===== src/rtl/sram_port0_arbiter.sv =====
// sram_port0_arbiter: shares port 0 of the 32x512 OpenRAM macro between the
// Wishbone slave window and the core data-RAM requester. A four-state FSM
// sequences each access (IDLE -> CMD -> [WAIT] -> ACK). All SRAM control
// and acknowledge state is registered, and ties are broken round-robin.
module sram_port0_arbiter #(
  parameter logic [31:0] WB_BASE = 32'h3000_0000
) (
  input  logic        wb_clk_i,
  input  logic        rst_n,
  // Wishbone classic slave
  input  logic        wbs_cyc_i,
  input  logic        wbs_stb_i,
  input  logic        wbs_we_i,
  input  logic [31:0] wbs_adr_i,
  input  logic [31:0] wbs_dat_i,
  input  logic [3:0]  wbs_sel_i,
  output logic        wbs_ack_o,
  output logic [31:0] wbs_dat_o,
  // core data-RAM requester
  input  logic        core_req,
  input  logic        core_we,
  input  logic [8:0]  core_addr,
  input  logic [31:0] core_wdata,
  input  logic [3:0]  core_wmask,
  output logic        core_ack,
  output logic [31:0] core_rdata,
  // SRAM port 0
  output logic        ram_csb,
  output logic        ram_web,
  output logic [8:0]  ram_addr,
  output logic [31:0] ram_din,
  output logic [3:0]  ram_wmask,
  input  logic [31:0] ram_dout,
  output logic        busy
);

  typedef enum logic [1:0] {S_IDLE, S_CMD, S_WAIT, S_ACK} state_t;

  state_t      state_q;
  logic        last_grant_q;   // 1: core was granted last, 0: Wishbone
  logic        grant_core_q;   // side owning the in-flight access
  logic        we_q;
  logic        ram_csb_q, ram_web_q;
  logic [8:0]  ram_addr_q;
  logic [31:0] ram_din_q;
  logic [3:0]  ram_wmask_q;
  logic [31:0] rdata_q;
  logic        wb_ack_q, core_ack_q, busy_q;

  logic        wb_hit, wb_req, any_req, grant_core_d;

  // Byte-offset bits never select anything inside a word.
  logic        unused_adr;
  assign unused_adr = ^wbs_adr_i[1:0];

  // Request decode and round-robin tie-break (tie goes opposite the last grant).
  always_comb begin
    wb_hit       = (wbs_adr_i[31:11] == WB_BASE[31:11]);
    wb_req       = wbs_cyc_i & wbs_stb_i & wb_hit;
    any_req      = wb_req | core_req;
    grant_core_d = core_req & (~wb_req | ~last_grant_q);
  end

  // Access sequencer: grant, one-cycle chip select, read capture, ack pulse.
  always_ff @(posedge wb_clk_i or negedge rst_n) begin
    if (!rst_n) begin
      state_q      <= S_IDLE;
      last_grant_q <= 1'b0;
      grant_core_q <= 1'b0;
      we_q         <= 1'b0;
      ram_csb_q    <= 1'b1;
      ram_web_q    <= 1'b1;
      ram_addr_q   <= '0;
      ram_din_q    <= '0;
      ram_wmask_q  <= '0;
      rdata_q      <= '0;
      wb_ack_q     <= 1'b0;
      core_ack_q   <= 1'b0;
      busy_q       <= 1'b0;
    end else begin
      wb_ack_q   <= 1'b0;
      core_ack_q <= 1'b0;
      case (state_q)
        S_IDLE: begin
          if (any_req) begin
            state_q      <= S_CMD;
            busy_q       <= 1'b1;
            ram_csb_q    <= 1'b0;
            grant_core_q <= grant_core_d;
            last_grant_q <= grant_core_d;
            if (grant_core_d) begin
              we_q        <= core_we;
              ram_web_q   <= ~core_we;
              ram_addr_q  <= core_addr;
              ram_din_q   <= core_wdata;
              ram_wmask_q <= core_wmask;
            end else begin
              we_q        <= wbs_we_i;
              ram_web_q   <= ~wbs_we_i;
              ram_addr_q  <= wbs_adr_i[10:2];
              ram_din_q   <= wbs_dat_i;
              ram_wmask_q <= wbs_sel_i;
            end
          end
        end
        S_CMD: begin
          // SRAM samples at the end of this cycle; release it right after.
          ram_csb_q <= 1'b1;
          ram_web_q <= 1'b1;
          if (we_q) begin
            state_q    <= S_ACK;
            wb_ack_q   <= ~grant_core_q;
            core_ack_q <= grant_core_q;
          end else begin
            state_q <= S_WAIT;
          end
        end
        S_WAIT: begin
          rdata_q    <= ram_dout;
          state_q    <= S_ACK;
          wb_ack_q   <= ~grant_core_q;
          core_ack_q <= grant_core_q;
        end
        S_ACK: begin
          state_q <= S_IDLE;
          busy_q  <= 1'b0;
        end
        default: begin
          state_q   <= S_IDLE;
          busy_q    <= 1'b0;
          ram_csb_q <= 1'b1;
          ram_web_q <= 1'b1;
        end
      endcase
    end
  end

  // An aborted Wishbone cycle still completes in the SRAM but is not acked.
  assign wbs_ack_o  = wb_ack_q & wbs_cyc_i & wbs_stb_i;
  assign wbs_dat_o  = rdata_q;
  assign core_ack   = core_ack_q;
  assign core_rdata = rdata_q;
  assign ram_csb    = ram_csb_q;
  assign ram_web    = ram_web_q;
  assign ram_addr   = ram_addr_q;
  assign ram_din    = ram_din_q;
  assign ram_wmask  = ram_wmask_q;
  assign busy       = busy_q;

endmodule


===== config.mk =====
export PLATFORM = ihp-sg13g2
export DESIGN_NAME = sram_port0_arbiter
export DESIGN_NICKNAME = d
export VERILOG_FILES = /design/src/rtl/sram_port0_arbiter.sv
export SDC_FILE = /design/constraint.sdc
export NUM_CORES = 1
export LEC_CHECK = 0
export BUFFER_PORTS_ARGS = -buffer_cell sg13g2_buf_2
export CORE_ASPECT_RATIO = 0.8
export CORE_MARGIN = 20
export CORE_UTILIZATION = 40
export CTS_BUF_LIST = sg13g2_buf_8
export DETAILED_ROUTE_END_ITERATION = 10
export GPL_ROUTABILITY_DRIVEN = 0
export PLACE_DENSITY = 0.76
export SLEW_MARGIN = 20
export SYNTH_ARGS = -nofsm -noshare
export SYNTH_HDL_FRONTEND = slang
export SYNTH_SLANG_ARGS = --single-unit

===== constraint.sdc =====
create_clock -name wb_clk_i -period 1.33 [get_ports wb_clk_i]
set_input_delay 0.0665 -clock wb_clk_i [delete_from_list [all_inputs] [get_ports wb_clk_i]]
set_output_delay 0.0665 -clock wb_clk_i [all_outputs]
set_load 0.01 [all_outputs]

===== ihp-sg13g2_excerpts/config.mk =====
# Excerpt of ihp-sg13g2/config.mk
# A value set with ?= is a default, which the design's own settings replace.
export DONT_USE_CELLS += \
sg13g2_lgcp_1 \
sg13g2_sighold \
sg13g2_slgcp_1 \
sg13g2_dfrbp_2
export MIN_ROUTING_LAYER    ?= Metal2
export MAX_ROUTING_LAYER    ?= Metal5

===== ihp-sg13g2_excerpts/tech.lef =====
# Excerpt of ihp-sg13g2/lef/sg13g2_tech.lef
LAYER Metal2
  TYPE ROUTING ;
  DIRECTION VERTICAL ;
  PITCH 0.48 ;
  WIDTH 0.20 ;
END Metal2
LAYER Metal3
  TYPE ROUTING ;
  DIRECTION HORIZONTAL ;
  PITCH 0.42 ;
  WIDTH 0.20 ;
END Metal3
LAYER Metal4
  TYPE ROUTING ;
  DIRECTION VERTICAL ;
  PITCH 0.48 ;
  WIDTH 0.20 ;
END Metal4
LAYER Metal5
  TYPE ROUTING ;
  DIRECTION HORIZONTAL ;
  PITCH 0.42 ;
  WIDTH 0.20 ;
END Metal5
# Excerpt of ihp-sg13g2/lef/sg13g2_stdcell.lef
SITE CoreSite
  CLASS CORE ;
  SIZE 0.48 BY 3.78 ;
END CoreSite

===== ihp-sg13g2_excerpts/setRC.tcl =====
# Excerpt of ihp-sg13g2/setRC.tcl
# kohm/um and pF/um, for estimates until the routed wires are extracted.
set_layer_rc -layer Metal2 -resistance 2.53519E-03 -capacitance 1.69121E-04
set_layer_rc -layer Metal3 -resistance 1.54329E-03 -capacitance 1.82832E-04
set_layer_rc -layer Metal4 -resistance 6.31424E-04 -capacitance 1.66454E-04
set_layer_rc -layer Metal5 -resistance 6.84051E-04 -capacitance 8.57431E-05
set_wire_rc -signal -resistance 2.07259E-03 -capacitance 1.73072E-04
set_wire_rc -clock -resistance 2.48603E-03 -capacitance 1.44812E-04

===== ihp-sg13g2_excerpts/cells.lib =====
/* An excerpt, not the whole library; the values are those that the flow read. It holds, for a
   selection of cell families, the type with the most total area after synthesis of the first run.
   Some cells of the worst setup path after layout of the first run are included. Some of that
   path's arcs have their delay table, with only the index points near the path's slews and loads.
   Further tables are examples, with their first few index points only. Everything else is left out.
   */
/* ihp-sg13g2/lib/sg13g2_stdcell_typ_1p20V_25C.lib */
library (sg13g2_stdcell_typ_1p20V_25C) {
  delay_model : table_lookup;
  capacitive_load_unit (1,pf);
  leakage_power_unit : "1pW";
  time_unit : "1ns";
  voltage_unit : "1V";
  input_threshold_pct_fall : 50;
  input_threshold_pct_rise : 50;
  nom_temperature : 25;
  nom_voltage : 1.2;
  output_threshold_pct_fall : 50;
  output_threshold_pct_rise : 50;
  slew_lower_threshold_pct_fall : 20;
  slew_lower_threshold_pct_rise : 20;
  slew_upper_threshold_pct_fall : 80;
  slew_upper_threshold_pct_rise : 80;
  operating_conditions (sg13g2_stdcell_typ_1p20V_25C) {
    process : 1;
    temperature : 25;
    voltage : 1.2;
  }
  power_lut_template (POWER_7x7ds1) {
    variable_1 : input_transition_time;
    variable_2 : total_output_net_capacitance;
  }
  lu_table_template (TIMING_DELAY_7x7ds1) {
    variable_1 : input_net_transition;
    variable_2 : total_output_net_capacitance;
  }
  power_lut_template (passive_POWER_7x1ds1) {
    variable_1 : input_transition_time;
  }
  cell (sg13g2_buf_1) {
    area : 7.2576;
    cell_leakage_power : 110.317;
    pin (X) {
      direction : "output";
      function : "A";
    }
    pin (A) {
      direction : "input";
      capacitance : 0.00226339;
    }
  }
  cell (sg13g2_buf_8) {
    area : 23.5872;
    pin (X) {
      direction : "output";
      function : "A";
      timing () {
        related_pin : "A";
        timing_sense : positive_unate;
        timing_type : combinational;
        cell_rise (TIMING_DELAY_7x7ds1) {
          index_1 ("0.0186, 0.0966, 0.174");
          index_2 ("0.001, 0.1872, 0.312");
          values ( \
            "0.0558704, 0.128711, 0.172578", \
            "0.0936785, 0.167695, 0.211413", \
            "0.118276, 0.194256, 0.23788" \
          );
        }
      }
    }
    pin (A) {
      direction : "input";
      capacitance : 0.00856578;
    }
  }
  cell (sg13g2_dfrbpq_1) {
    area : 48.9888;
    cell_leakage_power : 510.516;
    pin (Q) {
      direction : "output";
      function : "IQ";
    }
    pin (CLK) {
      direction : "input";
      capacitance : 0.00276968;
      internal_power () {
        rise_power (passive_POWER_7x1ds1) {
          index_1 ("0.0186, 0.0966, 0.174");
          values ( \
            "0.0110468, 0.0106605, 0.0106869" \
          );
        }
      }
    }
    pin (D) {
      direction : "input";
      capacitance : 0.00141962;
    }
    pin (RESET_B) {
      direction : "input";
      capacitance : 0.00508666;
    }
    ff (IQ,IQN) {
      clear : "RESET_B'";
      clocked_on : "CLK";
      next_state : "D";
    }
  }
  cell (sg13g2_mux2_1) {
    area : 18.144;
    cell_leakage_power : 246.339;
    pin (X) {
      direction : "output";
      function : "(!S*A0)+(S*A1)";
      timing () {
        related_pin : "A0";
        timing_sense : positive_unate;
        timing_type : combinational;
        cell_fall (TIMING_DELAY_7x7ds1) {
          index_1 ("0.0186, 0.0966");
          index_2 ("0.001, 0.0234");
          values ( \
            "0.0971854, 0.171616", \
            "0.128783, 0.204304" \
          );
        }
      }
      internal_power () {
        related_pin : "S";
        rise_power (POWER_7x7ds1) {
          index_1 ("0.0186, 0.0966");
          index_2 ("0.001, 0.0234");
          values ( \
            "0.00907677, 0.00945737", \
            "0.00898543, 0.00934673" \
          );
        }
      }
    }
    pin (A0) {
      direction : "input";
      capacitance : 0.00278055;
    }
    pin (A1) {
      direction : "input";
      capacitance : 0.00288461;
    }
    pin (S) {
      direction : "input";
      capacitance : 0.00505031;
    }
  }
  cell (sg13g2_nand2_2) {
    area : 10.8864;
    pin (Y) {
      direction : "output";
      function : "!(A*B)";
      timing () {
        related_pin : "B";
        timing_sense : negative_unate;
        timing_type : combinational;
        cell_rise (TIMING_DELAY_7x7ds1) {
          index_1 ("0.0186, 0.0966, 0.174, 0.3294");
          index_2 ("0.001, 0.0468");
          values ( \
            "0.0246127, 0.0903247", \
            "0.0487727, 0.133504", \
            "0.0611994, 0.168046", \
            "0.0776601, 0.22231" \
          );
        }
      }
    }
    pin (A) {
      direction : "input";
      capacitance : 0.00559162;
    }
    pin (B) {
      direction : "input";
      capacitance : 0.00571313;
    }
  }
  cell (sg13g2_nor4_1) {
    area : 10.8864;
    pin (Y) {
      direction : "output";
      function : "!(A+B+C+D)";
      timing () {
        related_pin : "D";
        timing_sense : negative_unate;
        timing_type : combinational;
        cell_rise (TIMING_DELAY_7x7ds1) {
          index_1 ("0.0186, 0.0966");
          index_2 ("0.001, 0.0234");
          values ( \
            "0.0712824, 0.340684", \
            "0.0957404, 0.36616" \
          );
        }
      }
    }
    pin (A) {
      direction : "input";
      capacitance : 0.00298675;
    }
    pin (B) {
      direction : "input";
      capacitance : 0.003003;
    }
    pin (C) {
      direction : "input";
      capacitance : 0.00297233;
    }
    pin (D) {
      direction : "input";
      capacitance : 0.00283259;
    }
  }
  cell (sg13g2_or3_1) {
    area : 12.7008;
    pin (X) {
      direction : "output";
      function : "(A+B+C)";
      timing () {
        related_pin : "A";
        timing_sense : positive_unate;
        timing_type : combinational;
        cell_fall (TIMING_DELAY_7x7ds1) {
          index_1 ("0.0186, 0.0966, 0.174");
          index_2 ("0.001, 0.0234");
          values ( \
            "0.132965, 0.207909", \
            "0.159973, 0.235072", \
            "0.178827, 0.255109" \
          );
        }
      }
    }
    pin (A) {
      direction : "input";
      capacitance : 0.00259423;
    }
    pin (B) {
      direction : "input";
      capacitance : 0.00252763;
    }
    pin (C) {
      direction : "input";
      capacitance : 0.00240308;
    }
  }
}

**Word level (Yosys, flattened, before mapping)**

Cells that the tools add are included.

- Memories kept: 0
- Input bits: 152
- Latch bits: 0
- Logic and storage cells: 52
- Memory bits (writable): 0
- Flip-flop bits (word level): 86
- Output and inout bits: 114
- Bits in read-only memories: 0

- Equal/unequal tests: 5
- Reductions and logical operators: 6
- $add $sub $neg: 0
- Multiplexer cells: 18
- Div/mod/pow operators: 0
- Shift-type cells: 0
- Bitwise gates (word level): 11
- $lt $le $gt $ge: 0
- $mul: 0

Operators by type and width:

| operator | count |
|---|---|
| $mux W32 | 1 |
| $eq A21 B19 Y1 const B | 1 |
| $pmux W1 S2 | 5 |
| $mux W9 | 1 |
| $mux W1 | 8 |
| $pmux W2 S4 | 1 |
| $reduce_and A2 Y1 | 3 |
| $and A1 B1 Y1 | 5 |
| $eq A2 B2 Y1 const B | 2 |
| $mux W4 | 1 |
| $not A1 Y1 | 4 |
| $reduce_bool A2 Y1 | 2 |
| $eq A2 B1 Y1 const B | 1 |
| $logic_not A2 Y1 | 1 |
| $mux W2 | 1 |
| $ne A2 B2 Y1 const B | 1 |
| $or A1 B1 Y1 | 2 |

**Depth between registers and ports, before layout**

Gate-level depths: netlist of the first run.

- Depth after elaboration: 8
- Mapped depth: 8
- Mapped depth without buffers: 6

**Worst setup path before layout of the first run**

No wires, ideal clock.

- Kind: input to register
- From: input port wbs_adr_i[18]
- To: register ram_addr_q[0] (netlist: ram_addr[0])
- Path buffers: 2
- Stages: 8
- Required time: 1208 ps
- Slack: 89 ps
- Setup time: 122 ps
- Arrival time: 1119 ps
- Cell sequence: or4_1 > nor4_2 > nand4_1 > nand2_2 > buf_8 > buf_16 > mux2_1 > mux2_1

- Longest elaborated chain between the ends: 6
- Elaborated cells between the ends (all ways): 8
- Those cells by class: eq/ne: 1; mux: 1; bitwise: 5; reduce/logical: 1

RTL lines:

| element | RTL line | RTL |
|---|---|---|
| from (decl) | 14 | `input logic [31:0] wbs_adr_i,` |
| $eq A21 B19 Y1 * | 58 | `wb_hit = (wbs_adr_i[31:11] == WB_BASE[31:11]);` |
| $and A1 B1 Y1 * | 59 | `wb_req = wbs_cyc_i & wbs_stb_i & wb_hit;` |
| $not A1 Y1 | 61 | `grant_core_d = core_req & (~wb_req \| ~last_grant_q);` |
| $or A1 B1 Y1 | 61 |  |
| $and A1 B1 Y1 | 61 |  |
| $mux W9 | 91 | `if (grant_core_d) begin` |
| to (signal assigned) | 94 | `ram_addr_q <= core_addr;` |
| to (signal assigned) | 100 | `ram_addr_q <= wbs_adr_i[10:2];` |
| to (decl) | 44 | `logic [8:0] ram_addr_q;` |

Mark *: on every way between the ends. The rest lies on a longest branch, timed or not.
A chain may end at the register's enable or synchronous reset.

**Final worst setup path of the first run**

- From: input port wbs_adr_i[11]
- To: register ram_din_q[16] (netlist: ram_din[16])

- Longest elaborated chain between the ends: 6
- Elaborated cells between the ends (all ways): 8
- Those cells by class: eq/ne: 1; mux: 1; bitwise: 5; reduce/logical: 1

RTL lines:

| element | RTL line | RTL |
|---|---|---|
| $eq A21 B19 Y1 * | 58 |  |
| $and A1 B1 Y1 * | 59 |  |
| $not A1 Y1 | 61 |  |
| $or A1 B1 Y1 | 61 |  |
| $and A1 B1 Y1 | 61 |  |
| $mux W32 | 91 |  |
| to (signal assigned) | 95 | `ram_din_q <= core_wdata;` |
| to (signal assigned) | 101 | `ram_din_q <= wbs_dat_i;` |
| to (decl) | 45 | `logic [31:0] ram_din_q;` |

Marks and branches as above.

**Cells and area after synthesis of the first run, for the excerpt's cell types**

Instances and area:

| cell | count | area of all instances (sq um) |
|---|---|---|
| dfrbpq_1 | 86 | 4213.0 |
| mux2_1 | 124 | 2249.9 |
| buf_1 | 36 | 261.3 |
| buf_8 | 3 | 70.8 |
| or3_1 | 1 | 12.7 |
| nand2_2 | 1 | 10.9 |
| nor4_1 | 1 | 10.9 |
| other types (18) | 43 | 535.1 |
| all cells | 295 | 7364.5 |

**Slew, load and delay along the final worst setup path of the first run**

Extracted parasitics: loads include the wires, and delays are computed at the effective capacitance, not at the whole load.

- Kind: input to register
- Arrival at the input port: 0.0665 ns

Arc by arc:

| cell | timing arc | edge in and out | input wire delay (ns) | slew at the input (ns) | fanout | load capacitance (pF) | cell delay (ns) |
|---|---|---|---|---|---|---|---|
| buf_2 | A -> X | fall -> fall | 0.0000 | 0.0001 | 1 | 0.0034 | 0.0556 |
| or3_1 | A -> X | fall -> fall | 0.0000 | 0.0184 | 1 | 0.0044 | 0.1443 |
| nor4_1 | D -> Y | fall -> rise | 0.0000 | 0.0375 | 1 | 0.0079 | 0.1599 |
| buf_1 | A -> X | rise -> rise | 0.0001 | 0.1860 | 2 | 0.0098 | 0.1324 |
| nand4_1 | C -> Y | rise -> fall | 0.0001 | 0.0528 | 2 | 0.0095 | 0.1585 |
| nand2_2 | B -> Y | fall -> rise | 0.0001 | 0.1478 | 2 | 0.0129 | 0.0827 |
| buf_8 | A -> X | rise -> rise | 0.0001 | 0.0601 | 7 | 0.0852 | 0.1080 |
| buf_8 | A -> X | rise -> rise | 0.0011 | 0.0552 | 8 | 0.0535 | 0.0937 |
| mux2_1 | S -> X | rise -> fall | 0.0012 | 0.0398 | 1 | 0.0042 | 0.1572 |
| mux2_1 | A0 -> X | fall -> fall | 0.0000 | 0.0378 | 1 | 0.0047 | 0.1173 |

- Arrival time: 1.2791 ns
- Required time: 1.4344 ns
- Slack: 0.1554 ns

==> results.yml, run 1 <==
synthesis:
  synth_cell_types: 25
  yosysTopAreaCell: "dfrbpq_1"
  synth-seq-area-share: 0.5721
  syn_nets: 447
  ys_warn_count: 1
  netlist_instances: 295
  synth.area.top_cells: "dfrbpq_1, mux2_1, buf_1, buf_16, buf_8"
  ys.flop_type: "dfrbpq_1"
  syn_avg_cell_area_um2: 24.96
  netlist.area_leader.share: 0.5721
  netlist_area_um2: 7365
  synth-seq-cells: 86
global_routing:
  overflow: 0
  grt_use_total: 0.07810
  antenna_found_initial: 0
  grt_pass1_vias: 3551
  grt_max_degree: 17
  grt_pass1_wl_um: 26600
setup_path:
  critical_path_class: "in -> reg"
  startpoint: "wbs_adr_i[11]"
  cp_data_required_time_ps: 1430
  critPathLaunchType: "primary input"
  critPathMaxFanout: 8
  crit_arrival_ps: 1280
  endpoint_kind: "flop"
  r2r_start: "state_q[1]"
die:
  dieArea_um2: 30930
  dieWidth_um: 191.7
  io_pins: 266
  tap-cell-count: 0
  fp.dieH_um: 161.4
  rows: 31
  start_util: 0.4157
  core_area_um2: 17720
clock_tree:
  clock_path_buffers: 2
  cts_tree: "built"
  hold_buffers: 0
  cts_sinks: 86
  clkTransAtPathRegs_ps: 30
  htree_levels: 4
  insertion_delay_ps: 230
  post_cts.repair.setup_buffers: 0
  cts_root_buf: "buf_8"
  cts_buffers: 17
  cts.repair.resized: 0
placed_design:
  placed_cell_area_um2: 9829
  hpwl_um: 15890
  port_buffers: 263
cells_and_area:
  layout.nets: 727
  final_cell_mix: "buf_2, mux2_1, dfrbpq_1"
  fillers: 912
  mostFrequentLayoutCell: "buf_2"
  n_antenna_cell: 0
  finalInstanceArea_um2: 10280
  layout-drive-gt1-share: 0.5214
  area_growth_pct: 39.64
power:
  p_leak_nw: 551.7
  p_per_area_nw_per_um2: 1060
  ir_worst_vdd_mv: 13.33
timing:
  period_minus_slack_ps: 1175
  max_freq_mhz: 851.3
  final_max_slew_viol_count: 0
  drv_fanout: 1
  final-hold-violation-count: 0
  clock_skew_ps: 4.465
  worst_pin_slew_ps: 230.6
  period_share: 0.8832
  slew_headroom: 0.9080
  setup_viol: 0
  hold_ws_ps: 30.66
  rsz0062_at_grt: "no"
routing:
  drtAntennaViolNets: 0
  drc: 0
  wl_per_cell_um: 31.71
  wirelength_um: 18490
  vias: 3032
  drt_first_pass_iters: 4
  routed_via_density: 5.201
  drtIter0Drc: 69
status:
  violations: "fanout limit"
  status: "finished with violations"
min_path:
  min_from: "ram_dout[26]"
  hp-class: "in -> reg"
run:
  maxCapViolations: 0
-- state kept, by name, indices dropped and copies added, names as in the netlist --
| register | flops |
|---|---|
| busy | 1 |
| core_ack | 1 |
| core_rdata | 32 |
| grant_core_q | 1 |
| ram_addr | 9 |
| ram_csb | 1 |
| ram_din | 32 |
| ram_web | 1 |
| ram_wmask | 4 |
| state_q | 2 |
| wb_ack_q | 1 |
| we_q | 1 |
-- cell usage after synthesis, types with 2 or more instances --
cell type  instances
a21oi_1            4
a22oi_1            3
buf_1             36
buf_16             3
buf_2              2
buf_4              2
buf_8              3
dfrbpq_1          86
inv_1              4
mux2_1           124
nand2b_1           5
nor2_1             3
nor2b_1            5
nor4_2             2
o21ai_1            2
or4_1              2
-- worst max-delay path, cell delays in order --
cell and delay (ps):
buf_2 60, or3_1 140, nor4_1 160, buf_1 130, nand4_1 160, nand2_2 80, buf_8 110, buf_8 90
mux2_1 160, mux2_1 120
-- layout make-up --
type	instances	area, um^2	share of cell area
timing repair buffer	307	2979	0.2897
clock inverter	10	54.43	0.005293
multi-input combinational	159	2615	0.2542
sequential	86	4213	0.4097
inverter	4	21.77	0.002117
clock buffer	17	401.0	0.03899
-- metrics by stage --
step | power [mW] | worst slack, ps | TNS, ps | cells | utilization
detailed placement | 9.381 | -91.29 | -3199 | 556 | 0.5547
finish | 10.90 | 155.3 | 0 | 583 | 0.5804
floorplan | 7.600 | 88.79 | 0 | 295 | -
global route | 11.42 | 71.51 | 0 | 583 | 0.5804
CTS | 11.03 | 159.5 | 0 | 583 | 0.5804
global placement | 9.300 | -82.11 | -3093 | 556 | 0.5547
-- final timing paths --
check | endpoint | slack, ps | cells after the start
setup reg to reg | core_rdata[12] | 260 | 3
max in group asynchronous | core_rdata[9] | 840 | 3
setup / recovery | ram_din[16] | 160 | 10
hold / removal | core_rdata[26] | 30 | 2
min in group asynchronous | ram_din[15] | 110 | 1
hold reg to reg | wb_ack_q | 290 | 1
-- kinds of logic after synthesis --
kind of cell,count (synthesis),share of synthesized area
AO/OA/AOI/OAI,9,0.01181
buffers and inverters,50,0.07293
flip-flops,86,0.5721
multiplexers,124,0.3055
AND/OR/NAND/NOR,26,0.03769
-- report_power, final --
| group | internal (mW) | switching, mW |
|---|---|---|
| clock network | 0.952 | 0.659 |
| logic | 2.08 | 1.45 |
| registers | 5.25 | 0.507 |
| total | 8.28 | 2.62 |
-- routing by layer --
metal / global-route usage / routed length (um)
Metal4: 0 / 41
Metal5: 0 / 0
Metal2: 0.1694 / 8902
Metal3: 0.1449 / 9546
Power figures use the tool's default switching activity.
==> run 2: changes to the inputs <==
- PLACE_DENSITY: 0.76 -> 0.73
- clock period: 1.33 -> 1.39 ns (I/O delays scaled with it)
==> run 2 against run 1 <==
Compared with the run above:
- the run still ends with fanout limit unresolved
- critical path depth decreased by 1
- final area rose by 0.34%
- worst hold slack got worse by 3.0 ps
- die area stayed put
- core utilization rose by 0.19 points
- global-route usage barely moved
- routed wire length increased by 1.8%
- power shrank 3.9%
- sequential cell count unchanged
- count of clock-buffer cells in the layout did not move
- non-clock buffer count grew 2
- combinational power fell by 3%
- largest cell class unchanged
==> results.yml, run 2 (synthesized netlist as in run 1, its figures left out) <==
status:
  status: "finished with violations"
  violations: "fanout limit"
placed_design:
  hpwl_um: 16050
  port_buffers: 263
  place_ws_ps: -55.68
cells_and_area:
  area_growth_pct: 40.11
  final_cell_mix: "buf_2, mux2_1, dfrbpq_1"
  fin_util: 0.5824
  layout.nets: 729
  layout-drive-gt1-share: 0.5179
  n_antenna_cell: 0
  mostFrequentLayoutCell: "buf_2"
die:
  core_area_um2: 17720
  dieWidth_um: 191.7
  io_pins: 266
  start_util: 0.4157
  tap-cell-count: 0
  fp.dieH_um: 161.4
  dieArea_um2: 30930
  rows: 31
timing:
  setup_slack_ps: 180.0
  rsz0062_at_grt: "no"
  drv_fanout: 1
  max_freq_mhz: 826.5
  period_share: 0.8705
  hold_ws_ps: 27.69
  period_minus_slack_ps: 1210
  clock_skew_ps: 7.056
  worst_pin_slew_ps: 224.7
  setup_viol: 0
  final_max_slew_viol_count: 0
  final-hold-violation-count: 0
  slew_headroom: 0.9104
global_routing:
  grt_max_degree: 17
  antenna_found_initial: 0
  grt_pass1_wl_um: 26290
  overflow: 0
  grt_use_total: 0.07819
  grt_pass1_vias: 3457
setup_path:
  endpoint_kind: "flop"
  critPathLaunchType: "primary input"
  crit_arrival_ps: 1320
  critPathMaxFanout: 8
  critical_path_class: "in -> reg"
  cp_data_required_time_ps: 1500
clock_tree:
  cts_buffers: 17
  insertion_delay_ps: 230
  cts_root_buf: "buf_8"
  clkTransAtPathRegs_ps: 30
  cts_sinks: 86
  htree_levels: 4
  clock_path_buffers: 2
  cts_tree: "built"
  cts.repair.resized: 0
routing:
  drt_first_pass_iters: 4
  drtAntennaViolNets: 0
  drtIter0Drc: 114
  vias: 3109
  drc: 0
  routed_via_density: 5.315
  wl_per_cell_um: 32.18
  wirelength_um: 18830
min_path:
  hp-class: "in -> reg"
power:
  ir_worst_vdd_mv: 7.479
  p_leak_nw: 550.4
  p_per_area_nw_per_um2: 1015
run:
  maxCapViolations: 0
run 2: cell types whose count changed in the layout (fill, tap and decap cells not counted), sizes merged:
cell,before,now
buf,324,325
dlygate4sd3,0,1
run 2: final cells by class:
class	instances	area, um^2
fill	900	7399
sequential	86	4213
timing repair buffer	309	3014
multi-input combinational	159	2615
clock buffer	17	401.0
clock inverter	10	54.43
inverter	4	21.77
run 2: power breakdown:
part	internal [mW]	switching (mW)	total, mW
clock	0.912	0.657	1.57
combinational	2.01	1.41	3.42
sequential	5.02	0.464	5.49
total	7.95	2.53	10.5
run 2: through the flow:
step / cells / TNS [ps] / power, mW / area (um^2)
floorplan: 295 / 0 / 7.272 / 7365
global placement: 557 / -122.7 / 8.927 / 9847
detailed placement: 557 / -1449 / 8.998 / 9847
CTS: 584 / 0 / 10.59 / 10300
global route: 585 / 0 / 10.94 / 10320
finish: 585 / 0 / 10.47 / 10320
run 2: layer usage:
| metal | vias to the layer above | GRT usage | wire [um] |
|---|---|---|---|
| Metal3 | 22 | 0.1431 | 9594 |
| Metal2 | 1436 | 0.1722 | 9097 |
| Metal5 | - | 0 | 0 |
| Metal4 | 0 | 0 | 136 |
| Metal1 | 1651 | - | - |
run 2: worst paths after layout:
check | from | depth (start not counted) | slack [ps] | end
worst max-delay path | wbs_adr_i[18] | 9 | 180 | ram_wmask[0]
worst min-delay path | ram_dout[21] | 2 | 30 | core_rdata[21]
worst max register to register | grant_core_q | 6 | 280 | ram_wmask[0]
worst min register to register | grant_core_q | 1 | 290 | wb_ack_q
max in group asynchronous | rst_n | 3 | 790 | ram_din[16]
min in group asynchronous | rst_n | 1 | 60 | ram_din[9]
run 2: what timing repair did:
item	in CTS	in global routing
setup buffers	0	0
hold buffers	0	1
hold endpoints to repair	0	1
run 2: critical path, cell delays in order:
cell	delay, ps
buf_2	60
or4_1	210
nor4_2	160
nand4_1	200
nand2_2	150
buf_8	120
buf_16	80
mux2_1	160
mux2_1	110
